### config.mk
export PLATFORM = ihp-sg13g2
export DESIGN_NAME = iltype_decode_tracker_flat
export DESIGN_NICKNAME = d
export VERILOG_FILES = /design/src/rtl/iltype_decode_tracker_pkg.sv /design/src/rtl/iltype_decode_tracker_if.sv /design/src/rtl/iltype_decode_tracker_rd_fifo.sv /design/src/rtl/iltype_decode_tracker.sv /design/src/flat_wrapper.sv
export SDC_FILE = /design/constraint.sdc
export NUM_CORES = 1
export LEC_CHECK = 0
export BUFFER_PORTS_ARGS = -buffer_cell sg13g2_buf_2
export CORE_UTILIZATION = 54
export DETAILED_ROUTE_END_ITERATION = 10
export PLACE_DENSITY = 0.82
export SLEW_MARGIN = 25
export SYNTH_ARGS = -nofsm -noshare
export SYNTH_HDL_FRONTEND = slang
export SYNTH_SLANG_ARGS = --single-unit
### constraint.sdc
create_clock -name clk -period 1.66 [get_ports clk]
set_clock_uncertainty 0.1 [all_clocks]
set_input_delay 0.166 -clock clk [delete_from_list [all_inputs] [get_ports clk]]
set_output_delay 0.166 -clock clk [all_outputs]
set_load 0.02 [all_outputs]
### src/rtl/iltype_decode_tracker_pkg.sv
// Shared constants and decode classification for the I-type decode tracker.
// Holds the opcode/NOP/funct7 constants and the decode class enumeration.
package iltype_decode_tracker_pkg;

    localparam logic [6:0]  OpcAluImm  = 7'b0010011;
    localparam logic [6:0]  OpcLoad    = 7'b0000011;
    localparam logic [31:0] NopWord    = 32'h0000_0013;
    localparam logic [6:0]  Funct7Zero = 7'b0000000;
    localparam logic [6:0]  Funct7Alt  = 7'b0100000;

    typedef enum logic [1:0] {
        ClsNop     = 2'd0,
        ClsAlui    = 2'd1,
        ClsLoad    = 2'd2,
        ClsIllegal = 2'd3
    } dec_class_e;

    function automatic dec_class_e classify(input logic [31:0] word);
        logic [6:0] opcode;
        logic [2:0] funct3;
        logic [6:0] funct7;
        dec_class_e cls;
        opcode = word[6:0];
        funct3 = word[14:12];
        funct7 = word[31:25];
        cls    = ClsIllegal;
        if (word == NopWord) begin
            cls = ClsNop;
        end else if (opcode == OpcAluImm) begin
            unique case (funct3)
                3'd1:    cls = (funct7 == Funct7Zero) ? ClsAlui : ClsIllegal;
                3'd5:    cls = (funct7 == Funct7Zero || funct7 == Funct7Alt) ? ClsAlui : ClsIllegal;
                default: cls = ClsAlui;
            endcase
        end else if (opcode == OpcLoad) begin
            unique case (funct3)
                3'd3, 3'd6, 3'd7: cls = ClsIllegal;
                default:          cls = ClsLoad;
            endcase
        end
        return cls;
    endfunction

endpackage

### src/rtl/iltype_decode_tracker_if.sv
// Bundles the fetch, retire and status signals of the decode tracker.
// The slave modport is the tracker's view; master is the driver's view.
interface iltype_decode_tracker_if
    import iltype_decode_tracker_pkg::*;
#(
    parameter int unsigned DEPTH = 4
);
    localparam int unsigned CntW = $clog2(DEPTH) + 1;

    logic             instr_valid;
    logic [31:0]      instr;
    logic             retire_valid;
    logic             retire_wen;
    logic [4:0]       retire_rd;

    logic             dec_valid;
    dec_class_e       dec_class;
    logic [4:0]       dec_rd;
    logic [4:0]       dec_rs1;
    logic [2:0]       dec_funct3;
    logic [31:0]      dec_imm;

    logic [CntW-1:0]  q_count;
    logic             q_full;
    logic             q_empty;
    logic             mismatch;
    logic             overflow;
    logic             underflow;
    logic [15:0]      illegal_cnt;
    logic [31:0]      retired_cnt;

    modport slave (
        input  instr_valid, instr, retire_valid, retire_wen, retire_rd,
        output dec_valid, dec_class, dec_rd, dec_rs1, dec_funct3, dec_imm,
        output q_count, q_full, q_empty, mismatch, overflow, underflow,
        output illegal_cnt, retired_cnt
    );

    modport master (
        output instr_valid, instr, retire_valid, retire_wen, retire_rd,
        input  dec_valid, dec_class, dec_rd, dec_rs1, dec_funct3, dec_imm,
        input  q_count, q_full, q_empty, mismatch, overflow, underflow,
        input  illegal_cnt, retired_cnt
    );

endinterface

### src/rtl/iltype_decode_tracker_rd_fifo.sv
// Expected-writeback FIFO of destination registers. A pop is judged against
// occupancy before a same-cycle push, so push+pop on a full queue both occur.
module rd_fifo #(
    parameter int unsigned DEPTH = 4
) (
    input  logic                     clk,
    input  logic                     reset,
    input  logic                     push,
    input  logic                     pop,
    input  logic [4:0]               wdata,
    output logic [4:0]               head,
    output logic [$clog2(DEPTH):0]   count,
    output logic                     full,
    output logic                     empty,
    output logic                     pop_ok,
    output logic                     overflow,
    output logic                     underflow
);
    localparam int unsigned PtrW = $clog2(DEPTH);
    localparam int unsigned CntW = PtrW + 1;

    logic [4:0]      mem_q [DEPTH];
    logic [PtrW-1:0] wptr_q, rptr_q;
    logic [CntW-1:0] count_q;
    logic            push_ok;

    assign count     = count_q;
    assign full      = (count_q == CntW'(DEPTH));
    assign empty     = (count_q == '0);
    assign head      = mem_q[rptr_q];
    assign pop_ok    = pop && !empty;
    assign push_ok   = push && (!full || pop_ok);
    assign overflow  = push && full && !pop_ok;
    assign underflow = pop && empty;

    always_ff @(posedge clk) begin
        if (reset && push_ok) begin
            mem_q[wptr_q] <= wdata;
        end
    end

    always_ff @(posedge clk) begin
        if (!reset) begin
            wptr_q  <= '0;
            rptr_q  <= '0;
            count_q <= '0;
        end else begin
            if (push_ok) wptr_q <= wptr_q + PtrW'(1);
            if (pop_ok)  rptr_q <= rptr_q + PtrW'(1);
            unique case ({push_ok, pop_ok})
                2'b10:   count_q <= count_q + CntW'(1);
                2'b01:   count_q <= count_q - CntW'(1);
                default: count_q <= count_q;
            endcase
        end
    end

endmodule

### src/rtl/iltype_decode_tracker.sv
// One-cycle registered I-type/load decoder that queues expected writeback
// destinations and checks them against retirement order.
module iltype_decode_tracker
    import iltype_decode_tracker_pkg::*;
#(
    parameter int unsigned DEPTH = 4
) (
    input logic                   clk,
    input logic                   reset,
    iltype_decode_tracker_if.slave bus
);
    logic        dec_valid_q;
    dec_class_e  dec_class_q;
    logic [4:0]  dec_rd_q, dec_rs1_q;
    logic [2:0]  dec_funct3_q;
    logic [31:0] dec_imm_q;
    logic        mismatch_q, overflow_q, underflow_q;
    logic [15:0] illegal_cnt_q;
    logic [31:0] retired_cnt_q;

    logic        push, pop;
    logic [4:0]  head;
    logic        pop_ok, fifo_overflow, fifo_underflow;
    logic        q_full, q_empty;
    logic [$clog2(DEPTH):0] q_count;

    // Pushes come from the registered decode stage, not the raw fetch word.
    assign push = dec_valid_q && (dec_class_q == ClsAlui || dec_class_q == ClsLoad)
                  && (dec_rd_q != 5'd0);
    assign pop  = bus.retire_valid && bus.retire_wen && (bus.retire_rd != 5'd0);

    rd_fifo #(
        .DEPTH (DEPTH)
    ) u_rd_fifo (
        .clk       (clk),
        .reset     (reset),
        .push      (push),
        .pop       (pop),
        .wdata     (dec_rd_q),
        .head      (head),
        .count     (q_count),
        .full      (q_full),
        .empty     (q_empty),
        .pop_ok    (pop_ok),
        .overflow  (fifo_overflow),
        .underflow (fifo_underflow)
    );

    always_ff @(posedge clk) begin
        if (!reset) begin
            dec_valid_q   <= 1'b0;
            dec_class_q   <= ClsNop;
            dec_rd_q      <= '0;
            dec_rs1_q     <= '0;
            dec_funct3_q  <= '0;
            dec_imm_q     <= '0;
            mismatch_q    <= 1'b0;
            overflow_q    <= 1'b0;
            underflow_q   <= 1'b0;
            illegal_cnt_q <= '0;
            retired_cnt_q <= '0;
        end else begin
            dec_valid_q  <= bus.instr_valid;
            dec_class_q  <= classify(bus.instr);
            dec_rd_q     <= bus.instr[11:7];
            dec_rs1_q    <= bus.instr[19:15];
            dec_funct3_q <= bus.instr[14:12];
            dec_imm_q    <= {{20{bus.instr[31]}}, bus.instr[31:20]};

            if (dec_valid_q && dec_class_q == ClsIllegal && illegal_cnt_q != 16'hFFFF) begin
                illegal_cnt_q <= illegal_cnt_q + 16'd1;
            end
            if (pop_ok) begin
                retired_cnt_q <= retired_cnt_q + 32'd1;
                if (head != bus.retire_rd) mismatch_q <= 1'b1;
            end
            if (fifo_overflow)  overflow_q  <= 1'b1;
            if (fifo_underflow) underflow_q <= 1'b1;
        end
    end

    assign bus.dec_valid   = dec_valid_q;
    assign bus.dec_class   = dec_class_q;
    assign bus.dec_rd      = dec_rd_q;
    assign bus.dec_rs1     = dec_rs1_q;
    assign bus.dec_funct3  = dec_funct3_q;
    assign bus.dec_imm     = dec_imm_q;
    assign bus.q_count     = q_count;
    assign bus.q_full      = q_full;
    assign bus.q_empty     = q_empty;
    assign bus.mismatch    = mismatch_q;
    assign bus.overflow    = overflow_q;
    assign bus.underflow   = underflow_q;
    assign bus.illegal_cnt = illegal_cnt_q;
    assign bus.retired_cnt = retired_cnt_q;

endmodule

### src/flat_wrapper.sv
// flat-port wrapper written by rule: the top's interface ports become plain ports
module iltype_decode_tracker_flat import iltype_decode_tracker_pkg::*;
#(
    parameter int unsigned DEPTH = 4
)
  (clk, reset, bus_instr_valid, bus_instr, bus_retire_valid, bus_retire_wen, bus_retire_rd, bus_dec_valid, bus_dec_class, bus_dec_rd, bus_dec_rs1, bus_dec_funct3, bus_dec_imm, bus_q_count, bus_q_full, bus_q_empty, bus_mismatch, bus_overflow, bus_underflow, bus_illegal_cnt, bus_retired_cnt);
  iltype_decode_tracker_if #(.DEPTH(DEPTH)) bus_i ();
  input logic clk;
  input logic reset;
  input wire logic [$bits(bus_i.instr_valid)-1:0] bus_instr_valid;
  input wire logic [$bits(bus_i.instr)-1:0] bus_instr;
  input wire logic [$bits(bus_i.retire_valid)-1:0] bus_retire_valid;
  input wire logic [$bits(bus_i.retire_wen)-1:0] bus_retire_wen;
  input wire logic [$bits(bus_i.retire_rd)-1:0] bus_retire_rd;
  output wire logic [$bits(bus_i.dec_valid)-1:0] bus_dec_valid;
  output wire logic [$bits(bus_i.dec_class)-1:0] bus_dec_class;
  output wire logic [$bits(bus_i.dec_rd)-1:0] bus_dec_rd;
  output wire logic [$bits(bus_i.dec_rs1)-1:0] bus_dec_rs1;
  output wire logic [$bits(bus_i.dec_funct3)-1:0] bus_dec_funct3;
  output wire logic [$bits(bus_i.dec_imm)-1:0] bus_dec_imm;
  output wire logic [$bits(bus_i.q_count)-1:0] bus_q_count;
  output wire logic [$bits(bus_i.q_full)-1:0] bus_q_full;
  output wire logic [$bits(bus_i.q_empty)-1:0] bus_q_empty;
  output wire logic [$bits(bus_i.mismatch)-1:0] bus_mismatch;
  output wire logic [$bits(bus_i.overflow)-1:0] bus_overflow;
  output wire logic [$bits(bus_i.underflow)-1:0] bus_underflow;
  output wire logic [$bits(bus_i.illegal_cnt)-1:0] bus_illegal_cnt;
  output wire logic [$bits(bus_i.retired_cnt)-1:0] bus_retired_cnt;
  assign bus_i.instr_valid = bus_instr_valid;
  assign bus_i.instr = bus_instr;
  assign bus_i.retire_valid = bus_retire_valid;
  assign bus_i.retire_wen = bus_retire_wen;
  assign bus_i.retire_rd = bus_retire_rd;
  assign bus_dec_valid = bus_i.dec_valid;
  assign bus_dec_class = bus_i.dec_class;
  assign bus_dec_rd = bus_i.dec_rd;
  assign bus_dec_rs1 = bus_i.dec_rs1;
  assign bus_dec_funct3 = bus_i.dec_funct3;
  assign bus_dec_imm = bus_i.dec_imm;
  assign bus_q_count = bus_i.q_count;
  assign bus_q_full = bus_i.q_full;
  assign bus_q_empty = bus_i.q_empty;
  assign bus_mismatch = bus_i.mismatch;
  assign bus_overflow = bus_i.overflow;
  assign bus_underflow = bus_i.underflow;
  assign bus_illegal_cnt = bus_i.illegal_cnt;
  assign bus_retired_cnt = bus_i.retired_cnt;
  iltype_decode_tracker #(.DEPTH(DEPTH)) u_core (.clk(clk), .reset(reset), .bus(bus_i));
endmodule
==> results_dict.tcl, run 1 <==
set metrics [dict create \
    outcome "finished, violations left" \
    violations "fanout limit" \
    rr_worst_depth 8 \
    crit_chain "dlygate4sd3_1 -> buf_2 -> nor4_1 -> and4_1 -> nand4_1 -> a21oi_1 -> a21oi_1 -> dlygate4sd3_1" \
    drt_iter0_markers 306 \
    vias 4502 \
    die_y_um 168 \
    setup_ws_ps 70.6 \
    peakVddDrop_mv 8.14 \
    synth_top_area_cell "dfrbpq_1" \
    rows 34 \
    core_um2 17000 \
    fill_cells 754 \
    firstDrtPassIters 4 \
    startpoint "bus_instr[29]" \
    hp-class "input pin to flop" \
    crit_end "u_core.bus.dec_class[0]$_SDFF_PP0_" \
    synth_cell_types 30 \
    r2r-start "u_core.bus.dec_rd[1]$_SDFF_PN0_" \
    grt_pass1_vias 4568 \
    worst_pin_slew_ps 313 \
    dr_wl_metal4_um 489 \
    initial_core_util 0.561 \
    drtAntennaViolNets 0 \
    max_freq_ghz 0.629 \
    period_share 0.957 \
    synthTopCellsByArea "dfrbpq_1, mux2_1, and2_1" \
    report.final.slew_viol_count 0 \
    dieWidth_um 168 \
    htreeDepth 4 \
    portBuffers 145 \
    diodes 0 \
    layout-drive-gt1-share 0.214 \
    pin_count 146 \
    metal3_length_um 7500 \
    max_slew_margin 0.875 \
    arrival_ps 1710 \
    taps 0 \
    synth_top_area_frac 0.556 \
    dieArea_um2 28100 \
    ys_seq_elements 108 \
    overflow 0 \
    powerDensity_nw_per_um2 429 \
    drc_errors 0 \
    wl_per_cell_um 25.6 \
    pre_cts_ws_ps 76.6 \
    worst_r2r_endpoint "u_core.u_rd_fifo.mem_q[3][1]$_DFFE_PP_" \
    drt-total-wl_um 20700 \
    clock-sinks 108 \
    grt_pass1_wl_um 32300 \
    hold_viol_final 0 \
    path_class "input pin to flop" \
    antenna_found_initial 0 \
    fin_cells 809 \
    synth_area_um2 9510 \
    crit_buf_inv 3 \
    syn-instance-count 512 \
    numCtsBuffers 17 \
    crit_path_end_kind "flop" \
    cts-root-buf "buf_4" \
    path_clk_slew_ps 40 \
    grt_max_degree 17 \
    cts_tree "done" \
    synth.most_common_cell "dfrbpq_1" \
    regToRegSetupSlack_ps 110 \
    yosys-top-cells-count "dfrbpq_1, buf_1, nor2_1" \
    setup_violations 0 \
    drv_fanout 1 \
    cpLargestDelayFamily "buffers and inverters" \
    cts_max_path_buffers 2 \
    yosysWarnings 1 \
    slowest_stage "dlygate4sd3_1" \
    area_delta_synth_final_pct 31.3 \
    p_leak_nw 356 \
    place_inst 755 \
    post-dp-hpwl_um 15600 \
    path_depth 8 \
    metal2Wirelength_um 12700 \
    synth_top_flop_cell "dfrbpq_1" \
    clock_latency_ps 340 \
    post-route-min-period_ps 1590 \
    synth.avg_cell_area_um2 18.6 \
    avgViaCountPerCell 5.56 \
    gp_congestion 0.548 \
    crit_path_max_incr_delay_ps 380 \
    critPathMaxFanout 2 \
    grt_usage 0.0996 \
    final_nets 849 \
    cap_viol_max_count 0 \
    start_kind "input pin" \
    crit_required_ps 1780 \
    ys_seq_area_frac 0.556 \
]
==> flip-flops by register name, indices dropped and copies added (netlist names), named ones only <==
| name | count |
|---|---|
| u_core.bus.dec_rd | 5 |
| u_core.bus.dec_rs1 | 5 |
| u_core.bus.dec_class | 2 |
| u_core.u_rd_fifo.rptr_q | 2 |
| u_core.bus.overflow | 1 |
| u_core.bus.dec_imm | 12 |
| u_core.bus.illegal_cnt | 16 |
| u_core.bus.dec_funct3 | 3 |
| u_core.bus.dec_valid | 1 |
| u_core.u_rd_fifo.count | 3 |
| u_core.u_rd_fifo.wptr_q | 2 |
| u_core.bus.underflow | 1 |
| u_core.bus.retired_cnt | 32 |
| u_core.u_rd_fifo.mem_q | 20 |
| u_core.bus.mismatch | 1 |
==> power breakdown <==
group | total, mW | switching [mW] | internal, mW
clock network | 1.36 | 0.621 | 0.735
logic | 0.365 | 0.189 | 0.176
registers | 3.63 | 0.0310 | 3.60
total | 5.35 | 0.841 | 4.51
==> per-layer routing <==
| metal | part of all wire | vias to the layer above | global-route usage |
|---|---|---|---|
| Metal3 | 0.36 | 103 | 0.126 |
| Metal4 | 0.024 | 0 | 0.000324 |
| Metal1 | - | 2332 | - |
| Metal5 | 0 | - | 0 |
| Metal2 | 0.61 | 2067 | 0.293 |
==> timing repair <==
| item | CTS | global route |
|---|---|---|
| resized for setup | 0 | 2 |
| endpoints found under the setup margin | 0 | 28 |
| setup buffers | 0 | 2 |
| hold buffers | 31 | 0 |
| endpoints found under the hold margin | 31 | 0 |
==> worst min-delay path by stage <==
stage                                       from                                   to  slack (ps)  depth (start not counted)
2_1_floorplan                      bus_instr[12]  u_core.bus.dec_funct3[0]$_SDFF_PN0_         150                          1
3_3_place_gp   u_core.bus.underflow$_SDFFE_PN0P_    u_core.bus.underflow$_SDFFE_PN0P_         170                          2
3_5_place_dp    u_core.bus.overflow$_SDFFE_PN0P_     u_core.bus.overflow$_SDFFE_PN0P_         180                          2
4_1_cts                             bus_instr[2]   u_core.bus.dec_class[1]$_SDFF_PP0_           8                          4
5_1_grt                             bus_instr[2]   u_core.bus.dec_class[1]$_SDFF_PP0_          10                          4
6_report                            bus_instr[2]   u_core.bus.dec_class[1]$_SDFF_PP0_          30                          4
==> area by class of cell <==
cell class                      count  area (µm²)  area share
Clock inverter                      4        21.8     0.00174
Sequential cell                   108        5290       0.424
Tie cell                          108         784      0.0628
Multi-Input combinational cell    333        3730       0.299
Clock buffer                       17         392      0.0314
Inverter                           21         114     0.00916
Timing Repair Buffer              218        2140       0.172
==> cells in the final DEF (no fill, tap or decap), types with 25 or more instances in the layout <==
cell / count
a21oi_1: 30
and2_1: 35
buf_1: 38
buf_2: 147
dfrbpq_1: 108
dlygate4sd3_1: 31
inv_1: 25
mux2_1: 25
nor2_1: 42
o21ai_1: 28
tiehi: 108
==> metrics by stage <==
stage                     cell area, µm²  power (mW)  hold WS (ps)  utilization  setup TNS (ps)
final                              12500        5.35          27.6        0.736               0
after global routing               12500        5.50          10.4        0.736           -13.6
after floorplan                    10300        3.85           153            -               0
after CTS                          12400        5.37          8.46        0.733               0
after detailed placement           11500        3.98           183        0.679               0
after global placement             11500        3.97           174        0.679               0
==> logic make-up after synthesis <==
group           count (synthesis)  share of synthesized area
other cells                     1                   0.000763
simple gates                  205                      0.212
compound gates                 65                     0.0656
xor+xnor                       35                     0.0534
flops                         108                      0.556
buf+inv                        70                     0.0525
mux                            28                     0.0597
==> worst register-to-register path: stages, from the launching register on <==
cell and delay, ps:
dfrbpq_1 260, nor4_1 80, a221oi_1 210, buf_1 120
o21ai_1 50, buf_4 100, nor4_2 90, buf_1 180
mux2_1 220
No activity file was read; power rests on OpenSTA's default activity.
==> run 2: changes to the inputs <==
CELL_PAD_IN_SITES_DETAIL_PLACEMENT = 1   (was not set)
CELL_PAD_IN_SITES_GLOBAL_PLACEMENT = 2   (was not set)
CORE_ASPECT_RATIO = 1.5   (was not set)
CORE_UTILIZATION = 36   (was 54)
PLACE_DENSITY = not set   (was 0.82)
PLACE_DENSITY_LB_ADDON = 0.1   (was not set)
==> results_dict.tcl, run 2 (synthesized netlist as in run 1, its figures left out) <==
set metrics [dict create \
    outcome "finished, violations left" \
    violations "fanout limit" \
    die_y_um 234 \
    critPathMaxFanout 6 \
    multi_input_area_um2 3720 \
    setup_violations 0 \
    worst_r2r_endpoint "u_core.u_rd_fifo.mem_q[0][2]$_DFFE_PP_" \
    vias 4298 \
    grt_usage 0.0737 \
    portBuffers 145 \
    crit_required_ps 1750 \
    wl_per_cell_um 25.6 \
    path_class "flop to flop" \
    grt_pass1_wl_um 32400 \
    crit_chain "nor4_1 -> a221oi_1 -> o21ai_1 -> buf_1 -> nor4_2 -> mux2_1" \
    htreeDepth 4 \
    dieArea_um2 39300 \
    drtAntennaViolNets 0 \
    regToRegSetupSlack_ps 140 \
    layout-drive-gt1-share 0.215 \
    fin_setup_tns_ps 0 \
    pin_count 146 \
    rr_worst_depth 6 \
    max_freq_ghz 0.658 \
    antenna_found_initial 0 \
    path_depth 6 \
    cts-root-buf "buf_8" \
    avgViaCountPerCell 5.25 \
    cap_viol_max_count 0 \
    cpLargestDelayFamily "simple AND/OR/NAND/NOR gates" \
    firstDrtPassIters 4 \
    start_kind "flop" \
    slowest_stage "nor4_2" \
    layout_commonest_cell "buf_2" \
    crit_path_max_incr_delay_ps 320 \
    final_nets 858 \
    cts_tree "done" \
    p_seq_frac 0.586 \
    worst_pin_slew_ps 363 \
    crit_path_end_kind "flop" \
    pre_cts_ws_ps 64.5 \
    hp-class "input pin to flop" \
    drt_iter0_markers 212 \
    drt-total-wl_um 21000 \
    post-route-min-period_ps 1520 \
    intPower_mw 5.24 \
    rows 52 \
    arrival_ps 1610 \
    r2r-start "u_core.bus.dec_rd[4]$_SDFF_PN0_" \
    crit_end "u_core.u_rd_fifo.mem_q[0][2]$_DFFE_PP_" \
    report.final.slew_viol_count 0 \
    p_leak_nw 817 \
    fill_cells 1758 \
    diodes 0 \
    overflow 0 \
    fin_cells 818 \
    hold_viol_final 0 \
    taps 0 \
    layout_common_cells "buf_2, dfrbpq_1, tiehi, nor2_1, buf_1" \
    place_inst 758 \
    seqCellArea_um2 5290 \
    period_share 0.916 \
    powerDensity_nw_per_um2 480 \
    area_delta_synth_final_pct 35.9 \
    dieWidth_um 168 \
    largest_reg_flops 32 \
    peakVddDrop_mv 8.49 \
    p_switching_mw 0.965 \
    startpoint "u_core.bus.dec_rd[4]$_SDFF_PN0_" \
    post-dp-hpwl_um 16700 \
    numCtsBuffers 17 \
    combPwrFrac 0.059 \
    clock-sinks 108 \
    grt_max_degree 17 \
    cts_max_path_buffers 2 \
    clkPwrFrac 0.355 \
    drv_fanout 1 \
    crit_buf_inv 1 \
    swShare 0.156 \
    drc_errors 0 \
    max_slew_margin 0.855 \
    rsz0062_at_grt "false" \
    clock_latency_ps 300 \
    grt_pass1_vias 4651 \
    initial_core_util 0.367 \
    setup_ws_ps 140 \
    hold_ws_ps 9.52 \
    path_clk_slew_ps 30 \
    gp_congestion 0.571 \
    core_um2 25900 \
]
==> run 2: changes by cell type in the layout (fill, tap and decap cells not counted), sizes merged <==
cell / before / now
buf: 204 / 211
dlygate4sd3: 31 / 33
==> run 2: power by group through the flow <==
stage / Clock, mW / Sequential [mW] / Combinational [mW]
floorplan: 0 / 3.68 / 0.170
global route: 2.35 / 3.64 / 0.403
CTS: 2.27 / 3.64 / 0.364
global placement: 0 / 3.67 / 0.310
finish: 2.20 / 3.64 / 0.365
detailed placement: 0 / 3.67 / 0.317
==> run 2: stage by stage <==
step,instance area (µm²),utilization,power (mW)
floorplan,10300,-,3.85
global placement,11500,0.444,3.98
detailed placement,11500,0.444,3.99
CTS,12800,0.495,6.27
global route,12900,0.498,6.39
finish,12900,0.498,6.20
==> run 2: layer usage <==
layer   vias up  global-route usage  wire length, µm  part of all wire
Metal3       43               0.107             8840              0.42
Metal2     1910               0.199            12000              0.57
Metal5        -                   0                0                 0
Metal1     2345                   -                -                 -
Metal4        0                   0              144            0.0069
==> run 2: how the worst min path moves through the flow <==
stage	from	end	slack, ps	cells after the start
after floorplan	bus_instr[12]	u_core.bus.dec_funct3[0]$_SDFF_PN0_	150	1
after global placement	u_core.bus.underflow$_SDFFE_PN0P_	u_core.bus.underflow$_SDFFE_PN0P_	180	2
after detailed placement	u_core.bus.underflow$_SDFFE_PN0P_	u_core.bus.underflow$_SDFFE_PN0P_	180	2
after CTS	bus_instr[4]	u_core.bus.dec_class[0]$_SDFF_PP0_	8	3
after global routing	bus_instr[4]	u_core.bus.dec_class[1]$_SDFF_PP0_	10	3
final	bus_instr[4]	u_core.bus.dec_class[0]$_SDFF_PP0_	10	3
==> run 2: worst min-delay path: cells and delay by family <==
kind,cells,cell delay [ps]
AOI/OAI and AO/OA,2,130
buffers and inverters,1,70
==> run 2: area by class of cell <==
cell class	count	area share
sequential	108	0.409
clock inverter	4	0.00168
multi-input combinational	333	0.288
tie	108	0.0606
timing repair buffer	227	0.174
inverter	21	0.00884
clock buffer	17	0.0580
==> run 2: timing repair <==
action / in CTS / in global routing
setup endpoints to repair: 0 / 22
setup buffers: 0 / 6
hold buffers: 33 / 0
gates resized for setup: 0 / 4
hold endpoints to repair: 27 / 0
